### src/rtl/game_pkg.sv
// Shared types for the memory-game controller and datapath.
// State codes, command-vector layout and the per-state command decode.
package game_pkg;

  localparam int STATE_W = 3;
  localparam int CMD_W   = 7;

  localparam int CMD_R1  = 6;
  localparam int CMD_R2  = 5;
  localparam int CMD_E1  = 4;
  localparam int CMD_E2  = 3;
  localparam int CMD_E3  = 2;
  localparam int CMD_E4  = 1;
  localparam int CMD_SEL = 0;

  typedef enum logic [STATE_W-1:0] {
    ST_INIT       = 3'd0,
    ST_SETUP      = 3'd1,
    ST_PLAY_FPGA  = 3'd2,
    ST_PLAY_USER  = 3'd3,
    ST_CHECK      = 3'd4,
    ST_NEXT_ROUND = 3'd5,
    ST_EVAL       = 3'd6,
    ST_RESULT     = 3'd7
  } state_t;

  typedef logic [CMD_W-1:0] cmd_t;

  function automatic cmd_t cmd_decode(state_t s);
    cmd_t c;
    c = '0;
    unique case (s)
      ST_INIT: begin
        c[CMD_R1]  = 1'b1;
        c[CMD_R2]  = 1'b1;
        c[CMD_SEL] = 1'b1;
      end
      ST_SETUP: begin
        c[CMD_E1]  = 1'b1;
        c[CMD_SEL] = 1'b1;
      end
      ST_PLAY_FPGA: begin
        c[CMD_E3]  = 1'b1;
        c[CMD_SEL] = 1'b1;
      end
      ST_PLAY_USER: begin
        c[CMD_E2]  = 1'b1;
        c[CMD_SEL] = 1'b1;
      end
      ST_CHECK: begin
        c[CMD_SEL] = 1'b1;
      end
      ST_NEXT_ROUND: begin
        c[CMD_E4]  = 1'b1;
        c[CMD_R2]  = 1'b1;
        c[CMD_SEL] = 1'b1;
      end
      ST_EVAL: begin
        c[CMD_SEL] = 1'b1;
      end
      ST_RESULT: begin
        c = '0;
      end
      default: begin
        c[CMD_R1]  = 1'b1;
        c[CMD_R2]  = 1'b1;
        c[CMD_SEL] = 1'b1;
      end
    endcase
    return c;
  endfunction

endpackage

### src/rtl/game_controller_edge_detect.sv
// Rising-edge detector for a synchronized key level.
// One-cycle pulse on each 0->1 transition of d.
module edge_detect (
  input  logic clk,
  input  logic reset,
  input  logic d,
  output logic rise
);

  logic d_q;

  always_ff @(posedge clk) begin
    if (reset) begin
      d_q <= 1'b0;
    end else begin
      d_q <= d;
    end
  end

  assign rise = d & ~d_q;

endmodule

### src/rtl/game_controller.sv
// Moore sequencer for the memory-game datapath.
// Commands are registered from the next state, so they track state_o exactly.
module game_controller #(
  parameter int CHECK_CYCLES = 2,
  parameter int STATE_W      = 3
) (
  input  logic               clock_50,
  input  logic               reset,
  input  logic               enter,
  input  logic               end_fpga,
  input  logic               end_user,
  input  logic               end_time,
  input  logic               win,
  input  logic               match,
  output logic               r1,
  output logic               r2,
  output logic               e1,
  output logic               e2,
  output logic               e3,
  output logic               e4,
  output logic               sel,
  output logic [STATE_W-1:0] state_o
);

  import game_pkg::*;

  localparam logic [3:0] CHK_LAST = 4'(CHECK_CYCLES - 1);

  state_t     state;
  state_t     state_n;
  cmd_t       cmd;
  logic [3:0] chk_cnt;
  logic       enter_rise;

  edge_detect u_enter_edge (
    .clk   (clock_50),
    .reset (reset),
    .d     (enter),
    .rise  (enter_rise)
  );

  always_comb begin
    state_n = state;
    unique case (state)
      ST_INIT: begin
        state_n = ST_SETUP;
      end
      ST_SETUP: begin
        if (enter_rise) state_n = ST_PLAY_FPGA;
      end
      ST_PLAY_FPGA: begin
        if (end_fpga) state_n = ST_PLAY_USER;
      end
      ST_PLAY_USER: begin
        // A timeout beats a simultaneous completion: the round is lost.
        if (end_time) begin
          state_n = ST_RESULT;
        end else if (end_user) begin
          state_n = ST_CHECK;
        end
      end
      ST_CHECK: begin
        if (chk_cnt >= CHK_LAST) begin
          state_n = match ? ST_NEXT_ROUND : ST_RESULT;
        end
      end
      ST_NEXT_ROUND: begin
        state_n = ST_EVAL;
      end
      ST_EVAL: begin
        state_n = win ? ST_RESULT : ST_PLAY_FPGA;
      end
      ST_RESULT: begin
        if (enter_rise) state_n = ST_INIT;
      end
      default: begin
        state_n = ST_INIT;
      end
    endcase
  end

  always_ff @(posedge clock_50) begin
    if (reset) begin
      state   <= ST_INIT;
      chk_cnt <= 4'd0;
      cmd     <= cmd_decode(ST_INIT);
    end else begin
      state <= state_n;
      cmd   <= cmd_decode(state_n);
      if (state_n == ST_CHECK && state != ST_CHECK) begin
        chk_cnt <= 4'd0;
      end else if (state == ST_CHECK && chk_cnt != 4'hF) begin
        chk_cnt <= chk_cnt + 4'd1;
      end
    end
  end

  assign r1      = cmd[CMD_R1];
  assign r2      = cmd[CMD_R2];
  assign e1      = cmd[CMD_E1];
  assign e2      = cmd[CMD_E2];
  assign e3      = cmd[CMD_E3];
  assign e4      = cmd[CMD_E4];
  assign sel     = cmd[CMD_SEL];
  assign state_o = STATE_W'(state);

endmodule
### config.mk
export PLATFORM = asap7
export DESIGN_NAME = game_controller
export DESIGN_NICKNAME = d
export VERILOG_FILES = /design/src/rtl/game_pkg.sv /design/src/rtl/game_controller_edge_detect.sv /design/src/rtl/game_controller.sv
export SDC_FILE = /design/constraint.sdc
export NUM_CORES = 1
export LEC_CHECK = 0
export BUFFER_PORTS_ARGS = -buffer_cell BUFx3_ASAP7_75t_R
export CAP_MARGIN = 20
export CORE_ASPECT_RATIO = 1.5
export CORE_MARGIN = 2
export CORE_UTILIZATION = 49
export CORNER = BC
export DETAILED_ROUTE_END_ITERATION = 10
export GPL_ROUTABILITY_DRIVEN = 0
export PLACE_DENSITY = 0.82
export SLEW_MARGIN = 20
export SYNTH_ARGS = -nofsm -noshare
export SYNTH_HDL_FRONTEND = slang
export SYNTH_SLANG_ARGS = --single-unit
export TNS_END_PERCENT = 10
### constraint.sdc
# times in ps, capacitances in fF
create_clock -name clock_50 -period 170 [get_ports clock_50]
set_input_delay 8.5 -clock clock_50 [delete_from_list [all_inputs] [get_ports clock_50]]
set_output_delay 8.5 -clock clock_50 [all_outputs]
set_load 3 [all_outputs]
Yosys cells after proc, flatten, opt, wreduce, memory -nomap -nowiden --
Index checks and enable logic that the tools add are counted.
Cells by class: reductions and logical operators 7, magnitude comparators 1, bitwise operators 2, equality and inequality tests 16, muxes and demuxes 16, add/subtract/negate cells 1
Operators by type and width (number):
- $eq 3x3->1 const B | 8
- $pmux 3 s8 | 1
- $mux 3 | 7
- $eq 3x2->1 const B | 4
- $reduce_or 7->1 | 1
- $eq 3x1->1 const B | 2
- $logic_not 3->1 | 2
- $mux 1 | 6
- $add 4x1->4 const B | 1
- $ge 4x1->1 const B | 1
- $ne 4x4->1 const B | 1
- $reduce_or 2->1 | 2
- $ne 3x3->1 const B | 1
- $logic_and 1x1->1 | 2
- $mux 2 | 1
- $pmux 1 s2 | 1
- $and 1x1->1 | 1
- $not 1->1 | 1
Word-level totals: word-level logic and storage cells 47, output and inout bits 10, flip-flop bits (word level) 15

Logic depth before layout (Yosys ltp) --
Gate-level depths: netlist of run 1.
depth after elaboration 7, gate-level depth with buffers 7, depth with buffers taken out 5

By module --
A second synthesis of run 1 with hierarchy kept.
Second synthesis, totals: cell total of the unflattened synthesis 89, area total of the unflattened synthesis 11.285 um2
Modules (own cells, without submodules):
- game_controller | cells each 85, instances 1, area each 10.643 um2
- edge_detect | cells each 4, instances 1, area each 0.642 um2

Worst setup path after synthesis of run 1 --
No wires, ideal clock.
path kind reg-to-reg, from reg state[1] (netlist: state_o[1]), to reg cmd[1], slack -20.9 ps, period minus slack after synthesis 190.9 ps, cell stages (with the launch flop) 8, data arrival time 175.7 ps, data required time 154.8 ps, library setup time 15.2 ps, path through DFFHQNx1 -> BUFx12f -> XOR2x1 -> OA33x2 -> OA211x2 -> BUFx6f -> OR3x2 -> NOR2x2
On the way: longest elaborated chain between the ends 5
Ends and longest elaborated chain:
- start, declared | RTL line game_controller.sv:29 | state_t state;
- start signal, assigned | RTL line game_controller.sv:88 | state <= state_n;
- $mux 3 | RTL line game_controller.sv:58 | end else if (end_user) begin
- $mux 3 | RTL line game_controller.sv:56 | if (end_time) begin
- $pmux 3 s8 (*) | RTL line game_controller.sv:44 | unique case (state)
- $eq 3x3->1 (*) | RTL line game_pkg.sv:32 | unique case (s)
- $mux 1 (*) | RTL line game_pkg.sv:32
- end signal, assigned | RTL line game_controller.sv:86 | cmd <= cmd_decode(ST_INIT);
- end signal, assigned | RTL line game_controller.sv:89 | cmd <= cmd_decode(state_n);
- end, declared | RTL line game_controller.sv:31 | cmd_t cmd;
Every way passes the cells marked *; elsewhere a longest branch is shown, timed or not. A chain may end at the register's enable or synchronous reset.

Final worst setup path of run 1 --
from reg state[0] (netlist: state_o[0]), to reg cmd[1]
The elaborated chain is that of the path after synthesis.

==> summary.md, run 1 <==
| Metric | Value |
|---|---|
| Status | `complete, but fails checks` |
| Violated checks | `negative setup slack` |
| Leading register cell type out of synthesis | `DFFHQNx1` |
| Max-Cap Viols | `0` |
| Root Buffer | `BUFx2` |
| # DRC | `0` |
| Slew Limit Fails | `0` |
| Power Total | `356 uW` |
| ANT nets after route | `0` |
| Sink Count | `15` |
| Worst Skew | `roughly 2.3 ps` |
| Slowest-stage cell, CP | `DFFHQNx1` |
| Actual slew at the worst max-slew pin | `around 42 ps` |
| Core Area | `22.7 sq um` |
| CTS tree | `done` |
| Vias/cell | `5.28` |
| Compound-Gate Fraction of Synth Area | `20.9%` |
| Syn Nets | `101` |
| Sequential cell area fraction in the yosys report | `a little over a third` |
| Pwr Density | `21,800 nW/um^2` |
| Skew-Pair Late Insertion Delay | `32 ps` |
| Synth async-reset ratio | `0%` |
| Clock buffer depth | `2` |
| # rows | `21` |
| Leakage | `approximately 0.011 uW` |
| Kind of critical path | `register to register` |
| Global route total overflow | `0` |
| Die area | `81.1 sq um` |
| Max H-tree Level | `1` |
| Syn_area_per_cell | `0.130 sq um` |
| Vias in the first global route | `883` |
| # setup viols final | `10` |
| Die Wd | `8.05 microns` |
| Critical Path Start Type | `register` |
| Io pins | `18` |
| Worst path arrival time | `207 ps` |
| Area growth syn-to-layout | `35.6%` |
| Die Ht | `between 10 and 15 microns` |
| Layout fillers | `approximately 110` |
| Largest net degree at the start of global routing | `11` |
| Total Routing Usage GR | `3.67%` |
| Worst Path Required | `197 ps` |
| Adder-Cell Fraction of Synth Area | `0%` |
| Yosys reg bits | `15` |
| CP Capture Type | `register` |
| Simple-gate share of the synthesized area | `26.3%` |
| Routed wire length | `225 microns` |
| 1st-iter DRT viols | `22` |
| Peak VDD IR | `9000 uV` |
| Final nets | `137` |
| Post-DP HPWL | `180 microns` |
| Post-synth cell types | `32` |
| Final Hold Viols | `0` |
| Largest family of logic cells by synthesized area | `simple AND/OR/NAND/NOR gates` |
| Yosys warning total | `1` |
| Fraction of layout cells with a size suffix above 1 | `48.4%` |
| Maximum clock frequency | `5550 MHz` |
| Global-route wire length before repair | `387 microns` |
| XOR/XNOR Fraction of Synth Area | `2.90%` |
| CP max FO | `10` |
| Initial Util | `53.3%` |
| Ant diodes | `0` |
| Period utilization | `106%` |
| Worst hold path type | `input port to register` |
| DP Worst Slack | `-13.6 ps` |
| Drt pass-1 iters | `3` |
| Count of mapped cells out of synthesis | `93` |
| Critical-path cell list | `BUFx6f, OR2x4, AO211x2, OA211x2, OR3x2, NOR2x2` |
| Critical path's top delay family | `simple AND/OR/NAND/NOR gates` |
| Max stage delay on crit path | `40 ps` |
| CTS buffer count | `3` |
| RSZ-0062 raised after global routing | `yes` |
| Port bufs | `17` |
| Clock slew at reported path FFs | `between 20 and 25 ps` |
| Vias | `897` |
| DR WL/cell | `1.32 microns` |
| CP bufs+invs | `1` |
| Slew HR | `86.8%` |
| Final worst slack | `-10.2 ps` |
| Post-route minimum period | `180 ps` |
| Cell Area, Synth | `between 10 and 15 sq um` |
[worst reg2reg max path, delay by kind of cell, from the launching register on]
family          cells  stage delay, ps
simple gates        3              62
buf+inv             1              19
flops               1              40
compound gates      2              54
[repair_timing]
action | CTS | global route
setup buffers | 2 | 0
hold buffers | 3 | 0
setup endpoints to repair | 10 | 13
pin swaps | 4 | 1
hold endpoints to repair | 7 | 0
gates resized for setup | 1 | 0
[synth_stat cells (2+ instances only)]
cell type,n,share of area [%]
NAND2x1,2,1.4
BUFx3,4,2.9
DFFHQNx1,15,36
NOR2x1,3,2.2
INVx1,17,6.2
AO21x1,5,3.6
AND4x1,5,4.2
OR3x1,5,3.6
AND3x1,2,1.4
NOR2x2,2,2.4
OAI21x1,4,3.9
BUFx6f,2,2.4
AND2x2,4,2.9
OR4x1,3,2.5
OA21x2,2,1.7
AOI21x1,2,1.9
[cell type report]
type	instances	area (sq um)	share of cell area, %
multi-input cells	54	6.07	37.0
well taps	42	1.22	7.48
repair buffers	38	3.51	21.5
inverters	17	0.744	4.54
clock buffers	4	0.452	2.76
flip-flops and latches	15	4.37	26.7
[power breakdown]
group	internal, uW	total [uW]	switching, uW	leakage, uW
Sequential	144	147	3.12	0.00237
Combinational	53.0	102	48.8	0.00852
Clock	63.3	107	44.1	0.000359
[layer usage]
metal,up-vias,track usage (%),routed length (microns)
M1,377,-,-
M2,476,6.00,76
M3,33,8.14,119
M4,11,1.87,19
M5,0,1.79,9
M6,0,0,0
M7,-,0,0
[placed cells by master, fill, tap and decap left out]
cell / n
AND2x2: 4
AND3x1: 2
AND3x2: 1
AND4x1: 5
AO211x2: 1
AO21x1: 4
AO21x2: 1
AO221x2: 1
AO22x1: 1
AOI211x1: 1
AOI21x1: 2
BUFx12: 1
BUFx2: 6
BUFx3: 31
BUFx6f: 4
DFFHQNx1: 15
INVx1: 17
NAND2x1: 2
NAND2x2: 1
NOR2x1: 3
NOR2x2: 2
OA211x2: 1
OA21x2: 2
OA31x2: 1
OA33x2: 1
OAI21x1: 4
OR2x2: 1
OR2x4: 1
OR3x1: 5
OR3x2: 1
OR4x1: 3
OR4x2: 1
XNOR2x1: 1
XOR2x1: 1
[kinds of logic (layout without fill, tap and decap cells)]
group | count (synthesis) | count (layout)
simple gates | 32 | 32
xor+xnor | 2 | 2
compound gates | 20 | 20
flops | 15 | 15
buf+inv | 24 | 59
[path summary, 6_finish.rpt]
check	from	to	slack, ps	cells past startpoint
setup reg to reg	state_o[0]	cmd[1]	-10	6
setup / recovery	state_o[0]	cmd[1]	-10	6
hold reg to reg	chk_cnt[0]	chk_cnt[0]	58	3
hold / removal	enter	u_enter_edge.d_q	2	3
[metrics by stage]
step	cells	utilization [%]	instance area (sq um)	hold slack [ps]	TNS, ps
floorplan	93	-	12.0	11.5	-89.4
global placement	161	68.5	15.5	23.4	-60.9
detailed placement	161	68.5	15.5	23.7	-75.9
CTS	170	72.3	16.4	1.09	-36.4
global route	170	72.3	16.4	0.428	-85.2
finish	170	72.3	16.4	1.64	-49.5
[state kept, by name (all words and copies together) (netlist names)]
signal,flops
u_enter_edge.d_q,1
cmd,7
state_o,3
chk_cnt,4
Note: power is estimated with default switching activity, not from simulation.
==> run 2, diff against run 1 <==
Settings changed: CORE_ASPECT_RATIO 1.5 to 1.4.
==> summary.md, run 2 (synthesized netlist as in run 1, its figures left out) <==
| Metric | Value |
|---|---|
| CP max FO | `6 (was 10)` |
| Max-Cap Viols | `0 (unchanged)` |
| Final worst slack | `-10.9 ps (was -10.2 ps)` |
| R2R depth | `6 (unchanged)` |
| Hold Path Stages | `3 (unchanged)` |
| Layout fillers | `116 (was 114)` |
| Post-DP HPWL | `197 microns (was 180 microns)` |
| Actual slew at the worst max-slew pin | `43.2 ps (was 42.3 ps)` |
| Slew HR | `86.5% (was 86.8%)` |
| DP Area | `15.8 sq um (was 15.5 sq um)` |
| Status | `complete, but fails checks (unchanged)` |
| Skew-Pair Late Insertion Delay | `32 ps (about the same)` |
| Violated checks | `negative setup slack (unchanged)` |
| Port bufs | `17 (unchanged)` |
| Power Total | `361 uW (was 356 uW)` |
| # DRC | `0 (unchanged)` |
| Worst Path Required | `197 ps (about the same)` |
| Worst r2r src | `state_o[1] (was state_o[0])` |
| Kind of critical path | `register to register (unchanged)` |
| Global-route wire length before repair | `396 microns (was 387 microns)` |
| Slew Limit Fails | `0 (unchanged)` |
| Pwr Density | `21,900 nW/um^2 (was 21,800 nW/um^2)` |
| Post-route minimum period | `181 ps (was 180 ps)` |
| Vias in the first global route | `913 (was 883)` |
| Peak VDD IR | `8660 uV (was 9000 uV)` |
| Final Hold Viols | `0 (unchanged)` |
| Ant diodes | `0 (unchanged)` |
| Area growth syn-to-layout | `36.6% (was 35.6%)` |
| Global route total overflow | `0 (unchanged)` |
| Switching share of power | `27.2% (was 26.9%)` |
| Max stage delay on crit path | `40 ps (about the same)` |
| CP Capture Type | `register (unchanged)` |
| Flop pwr share | `40.7% (was 41.3%)` |
| Final nets | `139 (was 137)` |
| Crit path from | `state_o[1] (was state_o[0])` |
| Post-route cell area | `16.5 sq um (was 16.4 sq um)` |
| Critical path's top delay family | `compound AO/OA/AOI/OAI gates (was simple AND/OR/NAND/NOR gates)` |
| # setup viols final | `11 (was 10)` |
| Core Area | `23.3 sq um (was 22.7 sq um)` |
| Inst Count DP | `165 (was 161)` |
| Maximum clock frequency | `5530 MHz (was 5550 MHz)` |
| Fin util | `70.9% (was 72.3%)` |
| Clock slew at reported path FFs | `21 ps (was 20 ps)` |
| Initial Util | `51.9% (was 53.3%)` |
| Most frequent cells in the layout | `34 x BUFx3, 17 x INVx1, 15 x DFFHQNx1 (was 31 x BUFx3, 17 x INVx1, 15 x DFFHQNx1)` |
| Total Routing Usage GR | `3.69% (was 3.67%)` |
| Combinational power share | `29.4% (was 28.6%)` |
| Leakage | `0.0113 uW (was 0.0112 uW)` |
| Fraction of layout cells with a size suffix above 1 | `49.2% (was 48.4%)` |
| Clock power frac | `29.9% (was 30.1%)` |
| Largest Register | `cmd (unchanged)` |
| Die Wd | `8.19 microns (was 8.05 microns)` |
| Drt pass-1 iters | `3 (unchanged)` |
| Vias/cell | `5.23 (was 5.28)` |
| Worst hold path type | `input port to register (unchanged)` |
| Hold Path End | `u_enter_edge.d_q (unchanged)` |
| Switching pwr | `98.4 uW (was 96.0 uW)` |
| Die area | `80.9 sq um (was 81.1 sq um)` |
| Cell-internal power | `263 uW (was 260 uW)` |
| Vias | `900 (was 897)` |
| CTS buffer count | `3 (unchanged)` |
| Max H-tree Level | `1 (unchanged)` |
| # rows | `21 (unchanged)` |
| 1st-iter DRT viols | `8 (was 22)` |
| Max reg flops | `7 (unchanged)` |
| RR Endpoint | `cmd[1] (unchanged)` |
| Worst Skew | `2.49 ps (was 2.26 ps)` |
| DR WL/cell | `1.37 microns (was 1.32 microns)` |
| Fin cells | `172 (was 170)` |
| Io pins | `18 (unchanged)` |
| Largest net degree at the start of global routing | `12 (was 11)` |
| CTS tree | `done (unchanged)` |
| Clock buffer depth | `2 (unchanged)` |
| Die Ht | `9.87 microns (was 10.1 microns)` |
| Root Buffer | `BUFx2 (unchanged)` |
| CP bufs+invs | `1 (unchanged)` |
| ANT nets after route | `0 (unchanged)` |
| Critical-path cell list | `BUFx6f, XOR2x1, OA33x2, OA211x2, OR3x2, NOR2x2 (was BUFx6f, OR2x4, AO211x2, OA211x2, OR3x2, NOR2x2)` |
| Commonest non-fill, non-tap cell in the layout | `BUFx3 (unchanged)` |
| Period utilization | `106% (about the same)` |
| Flop2flop setup slack | `-11 ps (was -10 ps)` |
| RSZ-0062 raised after global routing | `yes (unchanged)` |
| Critical Path Start Type | `register (unchanged)` |
| Worst path arrival time | `208 ps (was 207 ps)` |
| Post-CTS Setup Bufs | `0 (was 2)` |
| Routed wire length | `236 microns (was 225 microns)` |
| Post-Route Setup TNS | `-55.4 ps (was -49.5 ps)` |
| Min-delay src | `enter (unchanged)` |
| Sink Count | `15 (unchanged)` |
| Slowest-stage cell, CP | `DFFHQNx1 (unchanged)` |
==> run 2: cell count changes in the layout (fill, tap and decap cells not counted), sizes merged <==
| cell | delta |
|---|---|
| BUF | +2 |
==> run 2: through the flow <==
step / setup slack [ps] / hold slack [ps]
detailed placement: -13.5 / 23.7
floorplan: -17.4 / 11.5
CTS: -9.56 / 1.40
global placement: -11.3 / 23.7
global route: -12.8 / 1.91
finish: -10.9 / 1.50
==> run 2: layer usage <==
metal	global-route usage, %	vias up	wire (microns)
M5	1.20	0	7
M2	5.88	474	72
M4	1.96	9	22
M6	0	0	0
M1	-	383	-
M7	0	-	0
M3	8.70	34	135
==> run 2: power by group through the flow <==
stage | Combinational, uW | Sequential (uW) | Clock [uW]
4_1_cts | 106 | 147 | 109
6_report | 106 | 147 | 108
3_5_place_dp | 105 | 152 | 0
5_1_grt | 110 | 147 | 112
3_3_place_gp | 103 | 152 | 0
2_1_floorplan | 71.3 | 152 | 0
==> run 2: worst reg2reg max path, stage delays in order (launching register included) <==
cell and delay (ps):
DFFHQNx1 40, BUFx6f 18, XOR2x1 19, OA33x2 26
OA211x2 36, OR3x2 31, NOR2x2 7
==> run 2: how the worst max path moves through the flow <==
stage               depth (start not counted)  slack, ps  endpoint
finish                                      6        -11    cmd[1]
global route                                6        -13    cmd[1]
CTS                                         6        -10    cmd[1]
detailed placement                          6        -13    cmd[1]
global placement                            6        -11    cmd[1]
floorplan                                   7        -17    cmd[1]
==> run 2: layout make-up <==
| type | count | area [sq um] | area share, % |
|---|---|---|---|
| clock buffer | 4 | 0.452 | 2.74 |
| inverter | 17 | 0.744 | 4.51 |
| multi-input combinational | 54 | 6.07 | 36.8 |
| sequential | 15 | 4.37 | 26.5 |
| tap | 42 | 1.22 | 7.43 |
| timing repair buffer | 40 | 3.63 | 22.0 |
==> run 2: what timing repair did <==
| item | in CTS | in global routing |
|---|---|---|
| cloned | 0 | 0 |
| endpoints found under the setup margin | 10 | 11 |
| hold buffers | 3 | 0 |
| pin swaps | 5 | 0 |
| gates resized for setup | 0 | 1 |
| hold endpoints to repair | 7 | 0 |
==> run 3, diff against run 2 <==
Settings changed: PLACE_DENSITY 0.82 to 0.88.
==> summary.md, run 3 (synthesized netlist as in run 1, its figures left out) <==
| Metric | Value |
|---|---|
| Worst path arrival time | `208 ps (about the same)` |
| Peak VDD IR | `6910 uV (was 8660 uV)` |
| Largest Register | `cmd (unchanged)` |
| Port bufs | `17 (unchanged)` |
| Slew HR | `86.8% (was 86.5%)` |
| DP Worst Slack | `-18.8 ps (was -13.5 ps)` |
| Die area | `80.9 sq um (unchanged)` |
| CTS tree | `done (unchanged)` |
| Critical Path Start Type | `register (unchanged)` |
| Die Ht | `9.87 microns (unchanged)` |
| Die Wd | `8.19 microns (unchanged)` |
| CP Capture Type | `register (unchanged)` |
| Critical path's top delay family | `compound AO/OA/AOI/OAI gates (unchanged)` |
| RSZ-0062 raised after global routing | `yes (unchanged)` |
| WL M4 | `19 microns (was 22 microns)` |
| Total Routing Usage GR | `3.45% (was 3.69%)` |
| Post-CTS Setup Bufs | `0 (unchanged)` |
| 1st-iter DRT viols | `26 (was 8)` |
| Slew Limit Fails | `0 (unchanged)` |
| # rows | `21 (unchanged)` |
| Violated checks | `negative setup slack (unchanged)` |
| Io pins | `18 (unchanged)` |
| Vias | `844 (was 900)` |
| # setup viols final | `11 (unchanged)` |
| Maximum clock frequency | `5430 MHz (was 5530 MHz)` |
| DR WL/cell | `1.24 microns (was 1.37 microns)` |
| Drt pass-1 iters | `2 (was 3)` |
| Max reg flops | `7 (unchanged)` |
| CP bufs+invs | `0 (was 1)` |
| Status | `complete, but fails checks (unchanged)` |
| # DRC | `0 (unchanged)` |
| Sink Count | `15 (unchanged)` |
| Period utilization | `108% (was 106%)` |
| DP Area | `15.6 sq um (was 15.8 sq um)` |
| Max-Cap Viols | `0 (unchanged)` |
| Ant diodes | `0 (unchanged)` |
| ANT nets after route | `0 (unchanged)` |
| Sequential Area | `4.39 sq um (was 4.37 sq um)` |
| Final nets | `139 (unchanged)` |
| Final worst slack | `-14.2 ps (was -10.9 ps)` |
| Worst hold path type | `input port to register (unchanged)` |
| Clock buffer depth | `2 (unchanged)` |
| Max stage delay on crit path | `56 ps (was 40 ps)` |
| M3 wire len | `111 microns (was 135 microns)` |
| Core Area | `23.3 sq um (unchanged)` |
| WL M2 | `67 microns (was 72 microns)` |
| Commonest non-fill, non-tap cell in the layout | `BUFx3 (unchanged)` |
| Global route total overflow | `0 (unchanged)` |
| Initial Util | `51.9% (unchanged)` |
| Actual slew at the worst max-slew pin | `42.3 ps (was 43.2 ps)` |
| Most frequent cells in the layout | `36 x BUFx3, 17 x INVx1, 14 x DFFHQNx1 (was 34 x BUFx3, 17 x INVx1, 15 x DFFHQNx1)` |
| Final Hold Viols | `0 (unchanged)` |
| Area growth syn-to-layout | `34.2% (was 36.6%)` |
| Pwr Density | `19,800 nW/um^2 (was 21,900 nW/um^2)` |
| Fraction of layout cells with a size suffix above 1 | `50.0% (was 49.2%)` |
| Layout fillers | `115 (was 116)` |
| Slowest-stage cell, CP | `DFFHQNx2 (was DFFHQNx1)` |
| Kind of critical path | `register to register (unchanged)` |
| Worst Skew | `2.45 ps (was 2.49 ps)` |
| CTS buffer count | `3 (unchanged)` |
| CP max FO | `6 (unchanged)` |
| Leakage | `0.0108 uW (was 0.0113 uW)` |
| Vias/cell | `4.91 (was 5.23)` |
| Skew-Pair Late Insertion Delay | `31 ps (was 32 ps)` |
| Post-DP HPWL | `185 microns (was 197 microns)` |
| Clock slew at reported path FFs | `19 ps (was 21 ps)` |
| Multi-input gate area | `6.07 sq um (unchanged)` |
| Worst Path Required | `194 ps (was 197 ps)` |
| Max H-tree Level | `1 (unchanged)` |
| Global-route wire length before repair | `365 microns (was 396 microns)` |
| Routed wire length | `214 microns (was 236 microns)` |
| Post-route minimum period | `184 ps (was 181 ps)` |
| Fin cells | `172 (unchanged)` |
| Root Buffer | `BUFx2 (unchanged)` |
| Post-route cell area | `16.2 sq um (was 16.5 sq um)` |
| Inst Count DP | `165 (unchanged)` |
| Max Used Layer | `M5 (unchanged)` |
| Vias in the first global route | `890 (was 913)` |
| Largest net degree at the start of global routing | `9 (was 12)` |
| Critical-path cell list | `XOR2x1, OA33x2, OA211x2, OR3x2, NOR2x2 (was BUFx6f, XOR2x1, OA33x2, OA211x2, OR3x2, NOR2x2)` |
==> run 3: path summary, 6_finish.rpt <==
| kind | startpoint | endpoint | slack [ps] | cells after the start |
|---|---|---|---|---|
| setup reg to reg | state_o[1] | cmd[1] | -14 | 5 |
| hold reg to reg | chk_cnt[0] | chk_cnt[0] | 59 | 3 |
| hold / removal | enter | u_enter_edge.d_q | 2 | 3 |
| setup / recovery | state_o[1] | cmd[1] | -14 | 5 |
==> run 3: layer usage <==
metal,up-vias,track usage (%)
M7,-,0
M6,0,0
M5,0,2.29
M4,11,1.71
M3,23,7.47
M2,427,5.36
M1,383,-
==> run 3: tightest hold or removal path: stages <==
cell	delay [ps]
BUFx2	10
BUFx3	13
AND2x2	15
==> run 3: timing repair <==
item / CTS / global route
endpoints found under the hold margin: 7 / 0
pin swaps: 0 / 1
setup endpoints to repair: 13 / 13
resized for setup: 3 / 0
hold buffers: 3 / 0
==> run 3: metrics by stage <==
step,hold slack (ps),TNS (ps),util (%),total power (uW)
floorplan,11.5,-89.4,-,223
global placement,23.5,-143,67.2,250
detailed placement,23.6,-175,67.2,251
CTS,1.14,-98.9,69.6,323
global route,0.751,-147,69.6,331
finish,2.11,-104,69.6,321
==> run 3: cell type report <==
type	instances	share of cell area, %
clock buffers	4	1.80
inverters	17	4.59
multi-input cells	54	37.4
flip-flops and latches	15	27.1
well taps	42	7.56
repair buffers	40	21.5
==> run 3: power breakdown <==
part	total, uW	internal, uW	switching [uW]
combinational	98.0	52.3	45.7
clock	72.3	31.4	41.0
sequential	150	144	6.16
